$ cat src/rtl/one_hot_seq_monitor.sv
// ============================================================================
// Module  : one_hot_seq_monitor
// Brief   : Checks a one-hot upstream sequencer (IDLE->S1->S2->S3->IDLE) and
//           its output code, counts laps, and flags sticky errors.
// Rev     : 1.0  initial release
// ============================================================================
`default_nettype none

module one_hot_seq_monitor #(
  parameter int LAP_W = 8
) (
  input  logic             clk,
  input  logic             rst,
  input  logic [3:0]       state_in,
  input  logic [1:0]       out_in,
  input  logic             valid_in,
  input  logic             clr_err,
  output logic             locked,
  output logic [LAP_W-1:0] lap_cnt,
  output logic             lap_pulse,
  output logic             err_onehot,
  output logic             err_seq,
  output logic             err_out,
  output logic             err_any
);

  localparam logic [1:0] ST_UNLOCKED = 2'd0;
  localparam logic [1:0] ST_TRACK    = 2'd1;
  localparam logic [1:0] ST_FAULT    = 2'd2;

  localparam logic [3:0]       C_IDLE    = 4'b0001;
  localparam logic [3:0]       C_S3      = 4'b1000;
  localparam logic [LAP_W-1:0] C_LAP_MAX = '1;

  logic [1:0]       r_state, w_state_nxt;
  logic [3:0]       r_prev, w_prev_nxt;
  logic [LAP_W-1:0] r_lap_cnt, w_lap_cnt_nxt;
  logic             r_locked, w_locked_nxt;
  logic             r_lap_pulse, w_lap_pulse_nxt;
  logic             r_err_onehot, w_err_onehot_nxt;
  logic             r_err_seq, w_err_seq_nxt;
  logic             r_err_out, w_err_out_nxt;
  logic             r_err_any, w_err_any_nxt;

  logic             w_onehot;
  logic [3:0]       w_succ;
  logic [1:0]       w_prev_idx;
  logic             w_bad_oh, w_bad_seq, w_bad_out, w_fail, w_lap;

  assign w_onehot  = (state_in != 4'd0) && ((state_in & (state_in - 4'd1)) == 4'd0);
  assign w_succ    = {r_prev[2:0], r_prev[3]};
  assign w_bad_oh  = !w_onehot;
  assign w_bad_seq = (state_in != w_succ);
  assign w_bad_out = (out_in != w_prev_idx);
  assign w_fail    = w_bad_oh | w_bad_seq | w_bad_out;
  assign w_lap     = (r_prev == C_S3) && (state_in == C_IDLE);

  // r_prev is always one-hot, so the default arm only ever decodes IDLE.
  always_comb begin
    w_prev_idx = 2'd0;
    case (r_prev)
      4'b0010: w_prev_idx = 2'd1;
      4'b0100: w_prev_idx = 2'd2;
      4'b1000: w_prev_idx = 2'd3;
      default: w_prev_idx = 2'd0;
    endcase
  end

  always_ff @(posedge clk or negedge rst) begin
    if (!rst) begin
      r_state      <= ST_UNLOCKED;
      r_prev       <= C_IDLE;
      r_lap_cnt    <= '0;
      r_locked     <= 1'b0;
      r_lap_pulse  <= 1'b0;
      r_err_onehot <= 1'b0;
      r_err_seq    <= 1'b0;
      r_err_out    <= 1'b0;
      r_err_any    <= 1'b0;
    end else begin
      r_state      <= w_state_nxt;
      r_prev       <= w_prev_nxt;
      r_lap_cnt    <= w_lap_cnt_nxt;
      r_locked     <= w_locked_nxt;
      r_lap_pulse  <= w_lap_pulse_nxt;
      r_err_onehot <= w_err_onehot_nxt;
      r_err_seq    <= w_err_seq_nxt;
      r_err_out    <= w_err_out_nxt;
      r_err_any    <= w_err_any_nxt;
    end
  end

  always_comb begin
    w_state_nxt = r_state;
    if (clr_err) begin
      w_state_nxt = ST_UNLOCKED;
    end else if (valid_in) begin
      case (r_state)
        ST_UNLOCKED: w_state_nxt = w_onehot ? ST_TRACK : ST_FAULT;
        ST_TRACK:    w_state_nxt = w_fail ? ST_FAULT : ST_TRACK;
        ST_FAULT:    w_state_nxt = ST_FAULT;
        default:     w_state_nxt = ST_UNLOCKED;
      endcase
    end
  end

  // Next values for every registered output; clr_err outranks the sample.
  always_comb begin
    w_prev_nxt       = r_prev;
    w_lap_cnt_nxt    = r_lap_cnt;
    w_locked_nxt     = r_locked;
    w_lap_pulse_nxt  = 1'b0;
    w_err_onehot_nxt = r_err_onehot;
    w_err_seq_nxt    = r_err_seq;
    w_err_out_nxt    = r_err_out;
    if (clr_err) begin
      w_locked_nxt     = 1'b0;
      w_err_onehot_nxt = 1'b0;
      w_err_seq_nxt    = 1'b0;
      w_err_out_nxt    = 1'b0;
    end else if (valid_in) begin
      case (r_state)
        ST_UNLOCKED: begin
          if (w_onehot) begin
            w_prev_nxt   = state_in;
            w_locked_nxt = 1'b1;
          end else begin
            w_err_onehot_nxt = 1'b1;
          end
        end
        ST_TRACK: begin
          if (w_fail) begin
            w_locked_nxt     = 1'b0;
            w_err_onehot_nxt = r_err_onehot | w_bad_oh;
            w_err_seq_nxt    = r_err_seq | w_bad_seq;
            w_err_out_nxt    = r_err_out | w_bad_out;
          end else begin
            w_prev_nxt = state_in;
            if (w_lap) begin
              w_lap_pulse_nxt = 1'b1;
              if (r_lap_cnt != C_LAP_MAX) begin
                w_lap_cnt_nxt = r_lap_cnt + 1'b1;
              end
            end
          end
        end
        default: begin
          w_locked_nxt = 1'b0;
        end
      endcase
    end
    w_err_any_nxt = w_err_onehot_nxt | w_err_seq_nxt | w_err_out_nxt;
  end

  assign locked     = r_locked;
  assign lap_cnt    = r_lap_cnt;
  assign lap_pulse  = r_lap_pulse;
  assign err_onehot = r_err_onehot;
  assign err_seq    = r_err_seq;
  assign err_out    = r_err_out;
  assign err_any    = r_err_any;

endmodule

`default_nettype wire

$ cat config.mk
export PLATFORM = asap7
export DESIGN_NAME = one_hot_seq_monitor
export DESIGN_NICKNAME = d
export VERILOG_FILES = /design/src/rtl/one_hot_seq_monitor.sv
export SDC_FILE = /design/constraint.sdc
export NUM_CORES = 1
export LEC_CHECK = 0
export BUFFER_PORTS_ARGS = -buffer_cell BUFx2_ASAP7_75t_R
export CAP_MARGIN = 20
export CORE_MARGIN = 1.5
export CORE_UTILIZATION = 37
export CORNER = TC
export CTS_BUF_LIST = BUFx16f_ASAP7_75t_R
export CTS_CLUSTER_DIAMETER = 10
export DETAILED_ROUTE_END_ITERATION = 10
export MAX_ROUTING_LAYER = M5
export PLACE_DENSITY_LB_ADDON = 0.05
export SLEW_MARGIN = 15
export SYNTH_ARGS = -nofsm -noshare
export SYNTH_HDL_FRONTEND = slang
export SYNTH_SLANG_ARGS = --single-unit
$ cat constraint.sdc
# times in ps, capacitances in fF
create_clock -name clk -period 590 [get_ports clk]
set_clock_uncertainty 20 [all_clocks]
set_input_delay 29.5 -clock clk [delete_from_list [all_inputs] [get_ports clk]]
set_output_delay 29.5 -clock clk [all_outputs]
set_load 10 [all_outputs]
==> key figures, run 1 <==
Outcome
  • Outcome: completed

Route
  • Drt drc: 0
  • DR WL M4: 23 um
  • Via-to-Cell Ratio: 5.88
  • DR vias: 1388
  • Total Wirelength: 363 um
  • Max Used Layer: M5
  • DR pass1 iterations: 2
  • Wire length per cell: 1.54 um
  • Routed wl M3: 175 um
  • DRT M2 WL: 147 um
  • ANT nets after route: 0
  • Detailed router's first-iteration violation count: 37

Global routing
  • First-pass GRT wire length: 615 um
  • GRT Total Usage: 0.0610
  • Vias in the first global route: 1360
  • Remaining global-route overflow: 0
  • Largest net degree at the start of global routing: 21

Yosys
  • Synth top area cells: DFFASRHQNx1 (40%), AND3x1 (6.9%), INVx1 (6.3%)
  • Main synth FF type: DFFASRHQNx1
  • Most frequent cells after synthesis: INVx1 (27), DFFASRHQNx1 (20), AND3x1 (15)
  • Seq/Total Area, Yosys: 0.402
  • Netlist cell types: 30
  • Async set or reset register ratio after synthesis: 1.00
  • Post-Syn Area per Cell: 0.135 um^2
  • Synth Register Bits: 20
  • Top-count cell post-synth: INVx1
  • Cell count after synthesis: 140
  • Yosys top cell area share: 0.402
  • Yosys warning count: 1
  • Mapped cell area: 18.9 um^2
  • Dominant cell type by area after synthesis: DFFASRHQNx1

Finish
  • Register area: 7.58 um^2
  • Multi-input logic area: 9.78 um^2
  • Share of cells above drive strength 1: 0.315
  • Fillers: 289
  • Final design utilization: 0.474
  • Layout Nets: 196
  • Synth-to-layout area growth: 25.6%
  • Ant. Diodes: 0

Die
  • Die height: 10.1 um
  • Die Span X: 10.1 um
  • Site Rows: 26
  • Initial core utilization: 0.377
  • Die ar.: 103 um^2
  • Core area: 50.0 um^2
  • # IOs: 24

Clock tree
  • CTS tree: built
  • Clk buf depth: 2
  • Postcts setup bufs: 0
  • Clock sink count: 20
  • CTS Buf Count: 3
  • H-tree Lvls: 1
  • Worst skew pair latency: 36 ps
  • Register clock-pin slew on the reported worst setup and hold paths: 10 ps
  • Root Driver: BUFx16f

Worst setup path
  • WP data arrival: 328 ps
  • Critical path type: register to register
  • CP Max Fanout: 7
  • Critical Path RT: 586 ps
  • Worst Setup End Kind: register
  • Element type at the critical path start: register

STA
  • Max_slew headroom: 0.708
  • RSZ-0062 raised after global routing: false
  • Fin. max-slew vios: 0
  • Crit share post-route: 0.563
  • FMAX: 3010 MHz
  • Final min period: 332 ps
  • Total negative slack: 0 ps
  • Final Hold Fails: 0
  • Slew @ Worst Pin: 93.6 ps
  • Endpoints failing setup: 0

Power and ir drop
  • Worst-case vdd ir drop: 1.35 mV
  • Pwr dens: 5410 mW/mm^2
  • Leak: 17.6 nW

Worst hold path
  • Hold WC Path Type: primary input to async pin

Flow run
  • Max-cap viol count: 0

Place
  • GP Congestion: 0.548
  • Detailed placer's ending HPWL: 288 um
  • Port Buffer Count: 23
## logic make-up after synthesis
kind of cell | after synthesis | share of synthesized area
flip-flops | 20 | 0.402
XOR/XNOR | 10 | 0.0880
AND/OR/NAND/NOR | 49 | 0.246
other | 1 | 0.00232
buffers and inverters | 30 | 0.0780
AO/OA/AOI/OAI | 30 | 0.185
## cell usage in the layout, fill, tap and decap left out, types with 4 or more instances in the layout
| cell | n |
|---|---|
| AND3x1 | 15 |
| OA211x2 | 5 |
| BUFx2 | 25 |
| TIEHIx1 | 20 |
| OA21x2 | 8 |
| DFFASRHQNx1 | 20 |
| AO21x1 | 4 |
| INVx1 | 27 |
| NAND2x1 | 5 |
| AND4x1 | 7 |
| NOR2x1 | 10 |
| AO21x2 | 4 |
## sequential cells by signal, indices dropped and copies added (netlist names)
| name | count |
|---|---|
| lap_cnt | 8 |
| r_prev | 4 |
| err_onehot | 1 |
| err_seq | 1 |
| err_out | 1 |
| err_any | 1 |
| lap_pulse | 1 |
| locked | 1 |
| r_state | 2 |
## worst max-delay path, cell delays in order, from the launching register on
cell	delay [ps]
DFFASRHQNx1	79
XOR2x2	43
AND4x1	41
OA21x2	27
OA31x2	39
AND3x1	38
XNOR2x1	25
## final cells by class
type / instances / area share
inverters: 27 / 0.0498
multi-input cells: 89 / 0.412
flip-flops and latches: 20 / 0.320
tie cells: 20 / 0.0369
repair buffers: 25 / 0.0768
well taps: 52 / 0.0639
clock buffers: 3 / 0.0406
## where the power goes
part	internal, mW	switching (mW)	leakage [nW]
Combinational	0.0161	0.0184	12.7
Sequential	0.0361	0.00782	3.38
Clock	0.0352	0.0147	1.53
## repair_timing
action,4_1_cts,5_1_grt
endpoints found under the hold margin,22,0
hold buffers,2,0
gates resized for setup,0,0
endpoints found under the setup margin,0,0
## final timing paths
path	start	to	slack (ps)	cells past startpoint
worst max-delay path	r_prev[1]	lap_cnt[1]	258	6
max in group asynchronous	rst	r_prev[0]	501	2
worst min register to register	locked	locked	38	1
worst min-delay path	rst	lap_cnt[2]	2	2
min in group clk	clr_err	err_out	13	3
worst max register to register	r_prev[1]	lap_cnt[1]	258	6
## routing by layer
metal / track usage / up-vias
M6: - / 0
M2: 0.102 / 774
M4: 0.0169 / 16
M7: - / -
M1: - / 536
M5: 0.0196 / 0
M3: 0.0903 / 62
## per-stage QoR
stage	instance area [um^2]	setup WS (ps)	hold WS [ps]	instances	power [mW]
final	23.7	258	1.52	236	0.128
after global routing	23.7	248	3.81	236	0.132
after CTS	23.7	257	1.77	236	0.129
after detailed placement	22.6	255	26.5	231	0.0787
after global placement	22.6	259	25.7	231	0.0782
after floorplan	19.7	268	-17.2	159	0.0740
(Power assumes the default switching activity.)
==> inputs of run 2 (changes only) <==
==> constraint.sdc (replaced) <==
# times in ps, capacitances in fF
create_clock -name clk -period 310 [get_ports clk]
set_clock_uncertainty 20 [all_clocks]
set_input_delay 15.5 -clock clk [delete_from_list [all_inputs] [get_ports clk]]
set_output_delay 15.5 -clock clk [all_outputs]
set_load 10 [all_outputs]
==> key figures, run 2 (synthesis gave the netlist of run 1 again) <==
Die
  • Die height: 10.1 um
  • Site Rows: 26
  • Initial core utilization: 0.377
  • Die Span X: 10.1 um
  • # IOs: 24
  • Core area: 50.0 um^2
  • Die ar.: 103 um^2

STA
  • Endpoints failing setup: 5
  • RSZ-0062 raised after global routing: true
  • Fin. max-slew vios: 0
  • FMAX: 3210 MHz
  • Slew @ Worst Pin: 86.6 ps
  • Final min period: 312 ps
  • Setup WS post-layout: -1.56 ps
  • Max_slew headroom: 0.729
  • Worst hold margin: 5.33 ps
  • Crit share post-route: 1.01
  • Final Hold Fails: 0

Clock tree
  • Clk buf depth: 2
  • Register clock-pin slew on the reported worst setup and hold paths: 11 ps
  • Worst skew pair latency: 36 ps
  • CTS tree: built
  • CTS Buf Count: 3
  • H-tree Lvls: 1
  • Clock sink count: 20
  • Root Driver: BUFx16f

Outcome
  • Outcome: complete, but fails checks
  • Violated checks: setup timing

Place
  • GP Congestion: 0.576
  • Placed insts: 249
  • Port Buffer Count: 23
  • Detailed placer's ending HPWL: 295 um
  • Placement Cell Area: 24.2 um^2

Power and ir drop
  • Pwr dens: 10400 mW/mm^2
  • Total power: 275 uW
  • Leak: 22.0 nW
  • Worst-case vdd ir drop: 3.07 mV

Finish
  • Commonest non-fill, non-tap cell in the layout: BUFx2
  • Commonest non-fill, non-tap cells in the layout: BUFx2 (32), INVx1 (26), BUFx3 (24)
  • Synth-to-layout area growth: 40.0%
  • Fin area: 26.4 um^2
  • Share of cells above drive strength 1: 0.426
  • Cell Count, Final, Fillers Out: 268
  • Final design utilization: 0.528
  • Max FFs per register: 8
  • Layout Nets: 227
  • Ant. Diodes: 0

Worst setup path
  • Critical Path RT: 310 ps
  • Slack of the worst reg-to-reg path: -2 ps
  • RR Startpoint: r_prev[3]
  • Critical path type: register to register
  • WP data arrival: 312 ps
  • Reg-to-Reg End: r_prev[2]
  • R2R depth: 7
  • CP startpoint: r_prev[3]
  • Crit path to: r_prev[2]
  • Worst Setup End Kind: register
  • Element type at the critical path start: register
  • CP Max Fanout: 5

Route
  • Wire length per cell: 1.40 um
  • Drt drc: 0
  • DR pass1 iterations: 2
  • DRT M2 WL: 152 um
  • DR vias: 1449
  • DR WL M4: 25 um
  • Total Wirelength: 375 um
  • Routed wl M3: 180 um
  • ANT nets after route: 0
  • Detailed router's first-iteration violation count: 47
  • Via-to-Cell Ratio: 5.41

Global routing
  • Vias in the first global route: 1328
  • Remaining global-route overflow: 0
  • First-pass GRT wire length: 595 um
  • Largest net degree at the start of global routing: 20
  • GRT Total Usage: 0.0597

Flow run
  • Max-cap viol count: 0

Worst hold path
  • Hold WC Path Type: primary input to register
## run 2: stage by stage
step / setup TNS [ps] / setup slack (ps)
after global placement: -11.0 / -2.92
after CTS: -8.93 / -4.66
after floorplan: -22.7 / -12.4
final: -4.20 / -1.56
after global routing: -35.8 / -5.86
after detailed placement: -24.4 / -8.15
## run 2: final cells by class
| type | instances | area, um^2 |
|---|---|---|
| Fill cell | 263 | 23.6 |
| Multi-Input combinational cell | 89 | 9.80 |
| Sequential cell | 20 | 7.58 |
| Timing Repair Buffer | 56 | 4.43 |
| Tap cell | 52 | 1.52 |
| Inverter | 27 | 1.21 |
| Clock buffer | 3 | 0.962 |
| Tie cell | 20 | 0.875 |
| Clock inverter | 1 | 0.0583 |
## run 2: worst min-delay path by stage
stage	start	to	cells past startpoint
finish	state_in[1]	r_prev[1]	3
global route	state_in[1]	r_prev[1]	3
CTS	state_in[1]	r_prev[1]	3
detailed placement	rst	lap_cnt[3]	1
global placement	rst	lap_cnt[2]	1
floorplan	rst	r_prev[0]	0
## run 2: worst max-delay path, cell delays in order, from the launching register on
cell,delay (ps)
DFFASRHQNx1,69
BUFx3,28
OA21x2,22
NAND2x1,9
AO32x2,40
OR5x2,61
NAND2x2,21
AO21x2,24
## run 2: repair_timing
item | 4_1_cts | 5_1_grt
hold buffers | 9 | 0
pin swaps | 2 | 6
setup endpoints to repair | 8 | 13
endpoints found under the hold margin | 24 | 0
setup buffers | 2 | 4
resized for setup | 0 | 2
## run 2: power breakdown
| group | internal, mW | switching [mW] |
|---|---|---|
| logic | 0.0522 | 0.0448 |
| clock network | 0.0678 | 0.0304 |
| registers | 0.0686 | 0.0114 |
| total | 0.189 | 0.0866 |
## run 2: routing by layer
| layer | GRT usage | vias up | share of wire |
|---|---|---|---|
| M5 | 0.0192 | 0 | 0.045 |
| M2 | 0.103 | 778 | 0.41 |
| M4 | 0.0149 | 15 | 0.067 |
| M7 | - | - | 0 |
| M3 | 0.0872 | 55 | 0.48 |
| M6 | - | 0 | 0 |
| M1 | - | 601 | - |
==> inputs of run 3 (changes only) <==
--- a/config.mk
+++ b/config.mk
@@ -5,10 +5,11 @@
 export SDC_FILE = /design/constraint.sdc
 export NUM_CORES = 1
 export LEC_CHECK = 0
+export ABC_AREA = 1
 export BUFFER_PORTS_ARGS = -buffer_cell BUFx2_ASAP7_75t_R
 export CAP_MARGIN = 20
 export CORE_MARGIN = 1.5
-export CORE_UTILIZATION = 37
+export CORE_UTILIZATION = 50
 export CORNER = TC
 export CTS_BUF_LIST = BUFx16f_ASAP7_75t_R
 export CTS_CLUSTER_DIAMETER = 10
==> key figures, run 3 <==
Outcome
  • Outcome: complete, but fails checks
  • Violated checks: setup timing

Clock tree
  • CTS tree: built
  • Worst skew pair latency: 36 ps
  • Clk buf depth: 2
  • CTS Buf Count: 3
  • Root Driver: BUFx16f
  • Register clock-pin slew on the reported worst setup and hold paths: 11 ps
  • Clock sink count: 20
  • H-tree Lvls: 1

Route
  • Via-to-Cell Ratio: 5.06
  • Wire length per cell: 1.23 um
  • ANT nets after route: 0
  • Drt drc: 0
  • DR vias: 1478
  • Detailed router's first-iteration violation count: 16
  • Routed wl M3: 188 um
  • DRT M2 WL: 136 um
  • DR pass1 iterations: 2
  • Total Wirelength: 358 um
  • DR WL M4: 16 um
  • Max Used Layer: M5

Yosys
  • Seq/Total Area, Yosys: 0.348
  • Yosys top cell area share: 0.348
  • Synth Register Bits: 20
  • Netlist cell types: 25
  • Yosys warning count: 1
  • Most frequent cells after synthesis: INVx1 (32), NAND2x1 (26), DFFASRHQNx1 (20)
  • Mapped cell area: 21.8 um^2
  • Cell count after synthesis: 167
  • Synth top area cells: DFFASRHQNx1 (35%), NAND2x1 (10%), INVx1 (6.4%)
  • Main synth FF type: DFFASRHQNx1
  • Dominant cell type by area after synthesis: DFFASRHQNx1
  • Async set or reset register ratio after synthesis: 1.00
  • Post-Syn Area per Cell: 0.131 um^2
  • Top-count cell post-synth: INVx1

STA
  • Final Hold Fails: 0
  • Setup WS post-layout: -7.77 ps
  • Max_slew headroom: 0.726
  • RSZ-0062 raised after global routing: true
  • FMAX: 3150 MHz
  • Crit share post-route: 1.03
  • Fin. max-slew vios: 0
  • Final min period: 318 ps
  • Slew @ Worst Pin: 87.6 ps
  • Endpoints failing setup: 10

Finish
  • Fin area: 29.4 um^2
  • Share of cells above drive strength 1: 0.393
  • Synth-to-layout area growth: 35.1%
  • Ant. Diodes: 0
  • Commonest non-fill, non-tap cell in the layout: BUFx2
  • Layout Nets: 255
  • Max FFs per register: 8
  • Commonest non-fill, non-tap cells in the layout: BUFx2 (35), INVx1 (28), NAND2x1 (25)
  • Cell Count, Final, Fillers Out: 292

Place
  • Port Buffer Count: 23
  • Placement Cell Area: 27.0 um^2
  • Placed insts: 271
  • Pre-CTS WS: -16.0 ps
  • GP Congestion: 0.552
  • Detailed placer's ending HPWL: 287 um

Die
  • Initial core utilization: 0.511
  • Die ar.: 92.2 um^2
  • # IOs: 24
  • Die Span X: 9.60 um
  • Site Rows: 24
  • Die height: 9.60 um
  • Core area: 42.7 um^2

Worst hold path
  • Hold EP: r_state[0]
  • Hold WC Path Type: primary input to register
  • Hold depth: 3
  • HP Start: clr_err

Worst setup path
  • Max incr delay on CP: 81 ps
  • Reg-to-Reg End: lap_cnt[6]
  • R2R depth: 9
  • Critical Path RT: 308 ps
  • Critical path type: register to register
  • Element type at the critical path start: register
  • Number of buffers and inverters on the critical path: 1
  • Slack of the worst reg-to-reg path: -8 ps
  • Worst Setup End Kind: register
  • Delay-heaviest family, CP: simple AND/OR/NAND/NOR gates
  • WP data arrival: 316 ps
  • Cells along the critical path: NAND2x2 -> NOR2x2 -> OAI21x1 -> INVx2 -> OAI21x1 -> NOR3x2 -> NAND3x1 -> NAND2x1 -> NAND2x1
  • CP Max Fanout: 5
  • RR Startpoint: r_prev[0]
  • Critical-path top delay cell: DFFASRHQNx1

Global routing
  • Vias in the first global route: 1474
  • First-pass GRT wire length: 617 um
  • Remaining global-route overflow: 0
  • GRT Total Usage: 0.0696
  • Largest net degree at the start of global routing: 20

Flow run
  • Max-cap viol count: 0

Power and ir drop
  • Worst-case vdd ir drop: 3.36 mV
  • Leak: 23.5 nW
  • Pwr dens: 10600 mW/mm^2
==> run 3: cell count changes after synthesis, sizes merged, moves of 7 or more <==
| cell | delta |
|---|---|
| NAND2 | +23 |
| AND3 | -12 |
| INV | +9 |
| NOR2 | +9 |
| OAI21 | +9 |
| NAND3 | +7 |
==> run 3: logic make-up (layout without fill, tap and decap cells) <==
kind of cell,Yosys count,after routing,share of synthesized area
AOI/OAI and AO/OA,24,24,0.121
buffers and inverters,38,95,0.0890
and+or+nand+nor,73,74,0.358
DFF,20,20,0.348
other,1,20,0.00201
xor gates and xnor gates,11,11,0.0823
==> run 3: where the power goes <==
part | leakage (nW) | switching (mW) | internal (mW) | total [mW]
logic | 18.6 | 0.0728 | 0.0668 | 0.140
clock network | 1.59 | 0.0299 | 0.0678 | 0.0977
registers | 3.31 | 0.00854 | 0.0673 | 0.0758
==> run 3: repair_timing <==
item | in CTS | in global routing
endpoints found under the setup margin | 13 | 16
hold buffers | 12 | 0
pin swaps | 5 | 10
cloned | 1 | 0
setup buffers | 1 | 4
resized for setup | 1 | 1
endpoints found under the hold margin | 27 | 0
==> run 3: cell type report <==
type | count | area, um^2
Fill cell | 250 | 13.3
Clock inverter | 1 | 0.0583
Tap cell | 48 | 1.40
Clock buffer | 3 | 0.962
Multi-Input combinational cell | 109 | 12.4
Timing Repair Buffer | 55 | 4.42
Tie cell | 20 | 0.875
Inverter | 36 | 1.71
Sequential cell | 20 | 7.58
==> run 3: worst max path at each step <==
stage / slack, ps / depth (start not counted) / startpoint / to
5_1_grt: -18 / 9 / r_prev[0] / lap_cnt[6]
4_1_cts: -12 / 10 / r_prev[1] / lap_cnt[6]
6_report: -8 / 9 / r_prev[0] / lap_cnt[6]
3_3_place_gp: -13 / 8 / r_prev[0] / lap_cnt[0]
3_5_place_dp: -16 / 8 / r_prev[0] / lap_cnt[0]
2_1_floorplan: -11 / 9 / lap_cnt[2] / lap_cnt[2]
==> run 3: metal layers <==
metal  track usage  vias up
M7               -        -
M6               -        0
M5          0.0217        0
M4          0.0154       16
M3           0.116       45
M2           0.105      783
M1               -      634
==> run 3: worst min-delay path: stages <==
cell	delay, ps
BUFx2	19
NOR2x1	15
AO21x1	21
==> run 3: through the flow <==
stage           util  setup TNS (ps)  power [mW]  hold slack (ps)
2_1_floorplan      -           -78.4       0.176            -31.2
3_3_place_gp   0.632           -97.6       0.204             11.3
3_5_place_dp   0.632            -140       0.205             12.3
4_1_cts        0.682           -77.9       0.308           0.0460
5_1_grt        0.690            -183       0.324             1.73
6_report       0.690           -37.5       0.313             1.80
